==> src/rtl/md_unit_iter.sv <==
// rtl/md_unit_iter.sv - HI/LO multiply/divide unit with iterative restoring divider
// Optional multiply-accumulate (ops 7..10) is built only when MD_ACCUM_EN is defined.
module md_unit_iter #(
  parameter int WIDTH   = 32,
  parameter int MUL_LAT = 5
) (
  input  logic             clk_i,
  input  logic             reset_ni,
  input  logic             start_i,
  input  logic [3:0]       op_i,
  input  logic [WIDTH-1:0] a_i,
  input  logic [WIDTH-1:0] b_i,
  input  logic             cancel_i,
  output logic             busy_o,
  output logic [WIDTH-1:0] hi_o,
  output logic [WIDTH-1:0] lo_o
);

  localparam int CNT_MAX = (WIDTH > MUL_LAT) ? WIDTH : MUL_LAT;
  localparam int CW      = $clog2(CNT_MAX + 1);
  localparam logic [CW-1:0] MUL_LAST = CW'(MUL_LAT - 1);
  localparam logic [CW-1:0] DIV_LAST = CW'(WIDTH);

  localparam logic [3:0] OP_MULT  = 4'd1;
  localparam logic [3:0] OP_MULTU = 4'd2;
  localparam logic [3:0] OP_DIV   = 4'd3;
  localparam logic [3:0] OP_DIVU  = 4'd4;
  localparam logic [3:0] OP_MTHI  = 4'd5;
  localparam logic [3:0] OP_MTLO  = 4'd6;
`ifdef MD_ACCUM_EN
  localparam logic [3:0] OP_MADD  = 4'd7;
  localparam logic [3:0] OP_MADDU = 4'd8;
  localparam logic [3:0] OP_MSUB  = 4'd9;
  localparam logic [3:0] OP_MSUBU = 4'd10;
`endif

  typedef enum logic [1:0] {S_IDLE, S_MUL, S_DIV} state_e;

  state_e               state_q, state_d;
  logic [CW-1:0]        cnt_q, cnt_d;
  logic [WIDTH-1:0]     hi_q, hi_d, lo_q, lo_d;
  logic [2*WIDTH-1:0]   prod_q, prod_d;
  logic [WIDTH-1:0]     dvd_q, dvd_d, dvs_q, dvs_d;
  logic [WIDTH:0]       rem_q, rem_d;
  logic                 qneg_q, qneg_d, rneg_q, rneg_d, bz_q, bz_d;

  logic                 can_accept;
  logic                 is_mul, is_div, mul_sgn, div_sgn;
  logic                 acc_add, acc_sub;
  logic [2*WIDTH-1:0]   ext_a, ext_b, prod_full, mul_result;
  logic [WIDTH-1:0]     abs_a, abs_b;
  logic [WIDTH:0]       rem_shift, rem_trial;
  logic                 rem_ge;

  assign can_accept = (state_q == S_IDLE) && start_i && !cancel_i;

  always_comb begin
    is_mul  = 1'b0;
    mul_sgn = 1'b0;
    acc_add = 1'b0;
    acc_sub = 1'b0;
    unique case (op_i)
      OP_MULT:  begin is_mul = 1'b1; mul_sgn = 1'b1; end
      OP_MULTU: is_mul = 1'b1;
`ifdef MD_ACCUM_EN
      OP_MADD:  begin is_mul = 1'b1; mul_sgn = 1'b1; acc_add = 1'b1; end
      OP_MADDU: begin is_mul = 1'b1; acc_add = 1'b1; end
      OP_MSUB:  begin is_mul = 1'b1; mul_sgn = 1'b1; acc_sub = 1'b1; end
      OP_MSUBU: begin is_mul = 1'b1; acc_sub = 1'b1; end
`endif
      default: ;
    endcase
  end

  assign is_div  = (op_i == OP_DIV) || (op_i == OP_DIVU);
  assign div_sgn = (op_i == OP_DIV);

  // Sign-extending to 2*WIDTH makes one unsigned multiplier serve both flavours.
  assign ext_a     = {{WIDTH{a_i[WIDTH-1] & mul_sgn}}, a_i};
  assign ext_b     = {{WIDTH{b_i[WIDTH-1] & mul_sgn}}, b_i};
  assign prod_full = ext_a * ext_b;

  assign abs_a = (div_sgn && a_i[WIDTH-1]) ? -a_i : a_i;
  assign abs_b = (div_sgn && b_i[WIDTH-1]) ? -b_i : b_i;

  assign rem_shift = {rem_q[WIDTH-1:0], dvd_q[WIDTH-1]};
  assign rem_ge    = rem_q[WIDTH] || (rem_shift >= {1'b0, dvs_q});
  assign rem_trial = rem_shift - {1'b0, dvs_q};

`ifdef MD_ACCUM_EN
  logic [1:0] acc_q, acc_d;

  always_ff @(posedge clk_i or negedge reset_ni) begin
    if (!reset_ni) acc_q <= 2'b00;
    else           acc_q <= acc_d;
  end

  always_comb begin
    acc_d = acc_q;
    if (can_accept && is_mul) acc_d = {acc_sub, acc_add};
  end

  // {hi,lo} is taken at the write edge, not at accept.
  always_comb begin
    unique case (acc_q)
      2'b01:   mul_result = {hi_q, lo_q} + prod_q;
      2'b10:   mul_result = {hi_q, lo_q} - prod_q;
      default: mul_result = prod_q;
    endcase
  end
`else
  assign mul_result = prod_q;
`endif

  always_ff @(posedge clk_i or negedge reset_ni) begin
    if (!reset_ni) state_q <= S_IDLE;
    else           state_q <= state_d;
  end

  always_comb begin
    state_d = state_q;
    unique case (state_q)
      S_IDLE: begin
        if (can_accept && is_mul)      state_d = S_MUL;
        else if (can_accept && is_div) state_d = S_DIV;
      end
      S_MUL: if (cancel_i || cnt_q == MUL_LAST) state_d = S_IDLE;
      S_DIV: if (cancel_i || cnt_q == DIV_LAST) state_d = S_IDLE;
      default: state_d = S_IDLE;
    endcase
  end

  assign busy_o = (state_q != S_IDLE);
  assign hi_o   = hi_q;
  assign lo_o   = lo_q;

  always_comb begin
    cnt_d  = cnt_q;
    hi_d   = hi_q;
    lo_d   = lo_q;
    prod_d = prod_q;
    dvd_d  = dvd_q;
    dvs_d  = dvs_q;
    rem_d  = rem_q;
    qneg_d = qneg_q;
    rneg_d = rneg_q;
    bz_d   = bz_q;
    unique case (state_q)
      S_IDLE: begin
        if (can_accept) begin
          cnt_d = '0;
          if (op_i == OP_MTHI) hi_d = a_i;
          if (op_i == OP_MTLO) lo_d = a_i;
          if (is_mul) prod_d = prod_full;
          if (is_div) begin
            dvd_d  = abs_a;
            dvs_d  = abs_b;
            rem_d  = '0;
            qneg_d = div_sgn && (a_i[WIDTH-1] ^ b_i[WIDTH-1]);
            rneg_d = div_sgn && a_i[WIDTH-1];
            bz_d   = (b_i == '0);
          end
        end
      end
      S_MUL: begin
        cnt_d = cnt_q + CW'(1);
        if (!cancel_i && cnt_q == MUL_LAST) {hi_d, lo_d} = mul_result;
      end
      S_DIV: begin
        cnt_d = cnt_q + CW'(1);
        if (cnt_q != DIV_LAST) begin
          // Quotient bits shift into the dividend register as it drains.
          rem_d = rem_ge ? rem_trial : rem_shift;
          dvd_d = {dvd_q[WIDTH-2:0], rem_ge};
        end else if (!cancel_i && !bz_q) begin
          lo_d = qneg_q ? -dvd_q : dvd_q;
          hi_d = rneg_q ? -rem_q[WIDTH-1:0] : rem_q[WIDTH-1:0];
        end
      end
      default: ;
    endcase
  end

  always_ff @(posedge clk_i or negedge reset_ni) begin
    if (!reset_ni) begin
      cnt_q  <= '0;
      hi_q   <= '0;
      lo_q   <= '0;
      prod_q <= '0;
      dvd_q  <= '0;
      dvs_q  <= '0;
      rem_q  <= '0;
      qneg_q <= 1'b0;
      rneg_q <= 1'b0;
      bz_q   <= 1'b0;
    end else begin
      cnt_q  <= cnt_d;
      hi_q   <= hi_d;
      lo_q   <= lo_d;
      prod_q <= prod_d;
      dvd_q  <= dvd_d;
      dvs_q  <= dvs_d;
      rem_q  <= rem_d;
      qneg_q <= qneg_d;
      rneg_q <= rneg_d;
      bz_q   <= bz_d;
    end
  end

endmodule

==> config.mk <==
export PLATFORM = asap7
export DESIGN_NAME = md_unit_iter
export DESIGN_NICKNAME = d
export VERILOG_FILES = /design/src/rtl/md_unit_iter.sv
export SDC_FILE = /design/constraint.sdc
export NUM_CORES = 2
export LEC_CHECK = 0
export ABC_AREA = 1
export BUFFER_PORTS_ARGS = -buffer_cell BUFx2_ASAP7_75t_R
export CAP_MARGIN = 0
export CORE_ASPECT_RATIO = 1.4
export CORE_MARGIN = 3
export CORE_UTILIZATION = 48
export CORNER = TC
export DETAILED_ROUTE_END_ITERATION = 16
export PLACE_DENSITY = 0.71
export SYNTH_ARGS = -nofsm -noshare
export SYNTH_HDL_FRONTEND = slang
export SYNTH_SLANG_ARGS = --single-unit
==> constraint.sdc <==
# times in ps, capacitances in fF
create_clock -name clk_i -period 1320 [get_ports clk_i]
set_input_delay 132 -clock clk_i [delete_from_list [all_inputs] [get_ports clk_i]]
set_output_delay 132 -clock clk_i [all_outputs]
set_load 5 [all_outputs]
# Yosys cells after proc, flatten, opt, wreduce, memory -nomap -nowiden
# Index checks and enable logic that the tools add are counted.
# Widths: inputs -> output; s select.
# classes
n_addsub	6
n_mul	1
n_lt_le_gt_ge	1
n_eq_ne	22
n_mux	34
bitwise	3
reduce_logical	30
# ops
operator	count
$mux 32	17
$pmux 32 s3	2
$mux 33	4
$neg 32->32	4
$pmux 33 s2	1
$mul 33x33->64	1
$pmux 32 s2	1
$ge 33x32->1	1
$sub 33x32->33	1
$logic_not 32->1	1
$ne 2x2->1 const B	8
$eq 4x3->1 const B	3
$pmux 6 s2	1
$reduce_and 6->1	2
$logic_and 1x1->1	9
$reduce_and 3->1	3
$eq 4x2->1 const B	2
$mux 2	4
$add 6x1->6 const B	1
$eq 6x3->1 const B	1
$eq 6x6->1 const B	1
$mux 6	1
$ne 6x6->1 const B	1
$pmux 2 s3	1
16 further kinds	26
# totals
register_bits	236
inputBits	72
out_inout_bits	65
wordCells	108

# Logic depth before layout (Yosys ltp)
# depth
ltp_word	7
depth_mapped	35
depth_no_buf	31

# Least setup slack after synthesis
# No wires, ideal clock.
# synth_path
kind	input to register
start	in a_i[31]
end	reg prod_q[62] (netlist: mul_result[62])
setup_time_ps	28.3
arrival_ps	1072.5
path_slack_ps	219.2
cell_stages	28
path_buffers	1
path_cell_list	BUFx2 -> AND2x2 -> AND3x1 -> XOR2x2 -> XOR2x2 -> AND2x2 -> XOR2x2 -> XOR2x2 -> NAND2x1 -> NOR2x1 -> NOR2x1 -> AO21x1 -> INVx1 -> FAx1 -> FAx1 -> INVx1 -> FAx1 -> INVx1 -> FAx1 -> XOR2x2 -> AND2x2 -> AND2x2 -> AND2x2 -> NAND2x1 -> AND5x1 -> OAI21x1 -> XOR2x1 -> OAI21x1
# synth_via
elab_chain_len	2
# synth_rtl
element	line_no	rtl
from (decl)	11	input logic [WIDTH-1:0] a_i,
$and 1x1->1	79	assign ext_a = {{WIDTH{a_i[WIDTH-1] & mul_sgn}}, a_i};
$mul 33x33->64 *	81	assign prod_full = ext_a * ext_b;
to (signal assigned)	200	prod_q <= prod_d;
to (decl)	42	logic [2*WIDTH-1:0] prod_q, prod_d;
# Every way passes the cells marked *; elsewhere a longest branch is shown, timed or not.
# A chain may end at the register's enable or synchronous reset.

# Worst setup path in the final report
# layout_path
start	in op_i[0]
end	reg prod_q[62] (netlist: mul_result[62])
# layout_via
elab_chain_len	4
# layout_rtl
element	line_no	rtl
from (decl)	10	input logic [3:0] op_i,
$eq 4x1->1 or $eq 4x2->1 (tied branches)	62	unique case (op_i)
$mux 1 or $reduce_or 2->1 (tied branches)	--	
$and 1x1->1 (tied with other cells)	79	
$mul 33x33->64 or $reduce_and 3->1 (tied branches)	--	
# Several ways; a longest one is shown, not always the timed one.

==> results.ini <==
[routing]
drt-total-wl_um = 20400
antenna_left = 0
wl_per_cell_um = 2.63
drc = 0
vias = 55700
first_pass_iters = 7
routed_via_density = 7.19
initialDrtViolationCount = 1371

[worst_setup_path]
reg2reg_from = rem_q[0]
cp.arrival_ps = 1234
cp_slowest_cell = AO21x1
crit_type = in -> reg
crit_top_cell = XOR2x2
r2r-end = rem_q[11]
start_kind = input port
r2r_cells = 20
cp.required_ps = 1374
rrSetupSlack_ps = 547
path_max_fanout = 13
critPathBufInv = 6
critPathCaptureType = flip-flop
max_stage_delay_ps = 101
crit_family = simple AND/OR/NAND/NOR gates

[synth]
yosys.area.top_type = FAx1
seq_area_frac_synth_pct = 11.4
yosys_warnings = 1
ys_ff_latch = 236
synthArstFlopShare_pct = 100
ys.flop_type = DFFASRHQNx1
synth_top_area_share_pct = 26.5
ys_types = 50
yosys-top-cells-area = FAx1, AND2x2, INVx1
synth_area_um2 = 784
synthCells = 7215
syn_area_per_cell_um2 = 0.109

[clock_tree]
cts_setup_buffers = 0
clk_path_buf_depth = 3
cts_buffers = 13
clkSlewWorstSetupHoldPaths_ps = 19
h-tree-depth = 1
worstSkewPairLatency_ps = 79
post_cts_resized = 0
cts_tree = built
root_buffer = BUFx16f
clock_sinks = 236
holdBufCountCts = 0

[placed_design]
pre_cts_ws_ps = 75.4
gp_congestion = 0.664
io_buffers = 136
hpwlAfterDp_um = 16600
post-place-cells = 7726

[floorplan]
rows = 176
initial_core_util_pct = 48.4
fp.dieH_um = 53.8
ios = 137
dieArea_mm2 = 0.00216
core_mm2 = 0.00162
fp.dieW_um = 40.1

[global_routing]
grt-ovfl-total = 0
grt_use_total_pct = 11.3
grt_first_pass_wirelength_um = 30600
grt_pass1_vias = 54400
grt_max_degree = 109

[timing]
rsz0062_at_grt = no
fin_skew_ps = 9.83
fin_crit_sh_pct = 89.4
tns_ps = 0
setup_viol = 0
holdWs_ps = 49.5
min_period_ps = 1180
relSlewSlack_pct = 0.477
max_freq_mhz = 848
final_max_slew_viol_count = 0
worst_pin_slew_ps = 318
timing.final.ws_setup_ps = 140
final_hold_viol_count = 0

[cells_and_area]
mostFrequentLayoutCell = INVx1
fillerInstances = 8431
seqCellArea_um2 = 89.5
syn_to_final_growth_pct = 2.25
nNetsFinal = 8391
final_cell_mix = INVx1, AND2x2, FAx1
multiInputGateArea_um2 = 573
fin_cells = 7748
final_layout_size_suffix_gt1_share_pct = 29.9
antenna_cells = 0

[run_status]
outcome = complete, no violations

[flow_run]
max_cap_violations = 0

[min_path]
holdCritPathClass = in -> async

registers in the layout (all words and copies together), names as in the netlist:
register / count
mul_result: 64
rem_q: 33
dvd_q: 32
dvs_q: 32
hi_o: 32
lo_o: 32
cnt_q: 6
state_q: 2
bz_q: 1
qneg_q: 1
rneg_q: 1
Yosys cell counts (92+ instances only):
library cell and n:
DFFASRHQNx1 236, BUFx2 346, OAI21x1 96, AND2x2 1232, FAx1 1019, NOR2x1 359
NAND2x1 187, AND3x1 109, XNOR2x2 92, AO21x1 412, INVx1 2102, XOR2x2 437
cells by family after synthesis:
kind of cell	Yosys count	synth area share, %
buf+inv	2483	15.5
flops	236	11.4
fa+ha+maj	1029	26.7
other cells	1	0.00558
simple gates	2012	22.8
xor+xnor	543	11.1
compound gates	911	12.4
how the worst max path moves through the flow:
stage                       start  depth (start not counted)  slack [ps]        endpoint
final                     op_i[0]                         30         140  mul_result[62]
after floorplan           a_i[31]                         28         219  mul_result[62]
after detailed placement  op_i[0]                         30          75  mul_result[62]
after CTS                 op_i[0]                         30         163  mul_result[62]
after global placement    op_i[0]                         30          89  mul_result[62]
after global routing      op_i[0]                         30         112  mul_result[62]
layer usage:
| layer | track usage, % | routed length, um |
|---|---|---|
| M5 | 3.99 | 1190 |
| M6 | 0.00564 | 6 |
| M7 | 0.150 | 32 |
| M2 | 22.0 | 5390 |
| M4 | 2.24 | 2680 |
| M3 | 25.9 | 11100 |
per-stage QoR:
step | area (um^2) | util, %
2_1_floorplan | 794 | -
3_3_place_gp | 795 | 49.1
6_report | 801 | 49.5
3_5_place_dp | 795 | 49.1
4_1_cts | 801 | 49.5
5_1_grt | 801 | 49.5
worst register-to-register path, stage delays in order (launching register included):
cell	delay, ps
DFFASRHQNx1	82
INVx1	37
FAx1	38
AO21x1	32
AOI22x1	20
AOI21x1	13
AO21x1	29
NOR2x1	12
OA22x2	26
AO221x1	30
AO21x1	25
AO21x1	28
NAND3x1	16
AOI21x1	21
OR2x2	30
AOI21x1	21
NAND3x1	19
BUFx3	75
INVx1	128
AND2x2	49
OAI22x1	13
cell type report:
| class | count | share of cell area (%) |
|---|---|---|
| multi-input cells | 4495 | 71.5 |
| inverters | 2107 | 11.5 |
| flip-flops and latches | 236 | 11.2 |
| repair buffers | 211 | 2.14 |
| well taps | 441 | 1.60 |
| tie cells | 236 | 1.29 |
| clock buffers | 16 | 0.742 |
| clock inverters | 6 | 0.0764 |
Power is not shown: default switching activity piles up to over one toggle a cycle in this logic, so the estimate is an artifact.
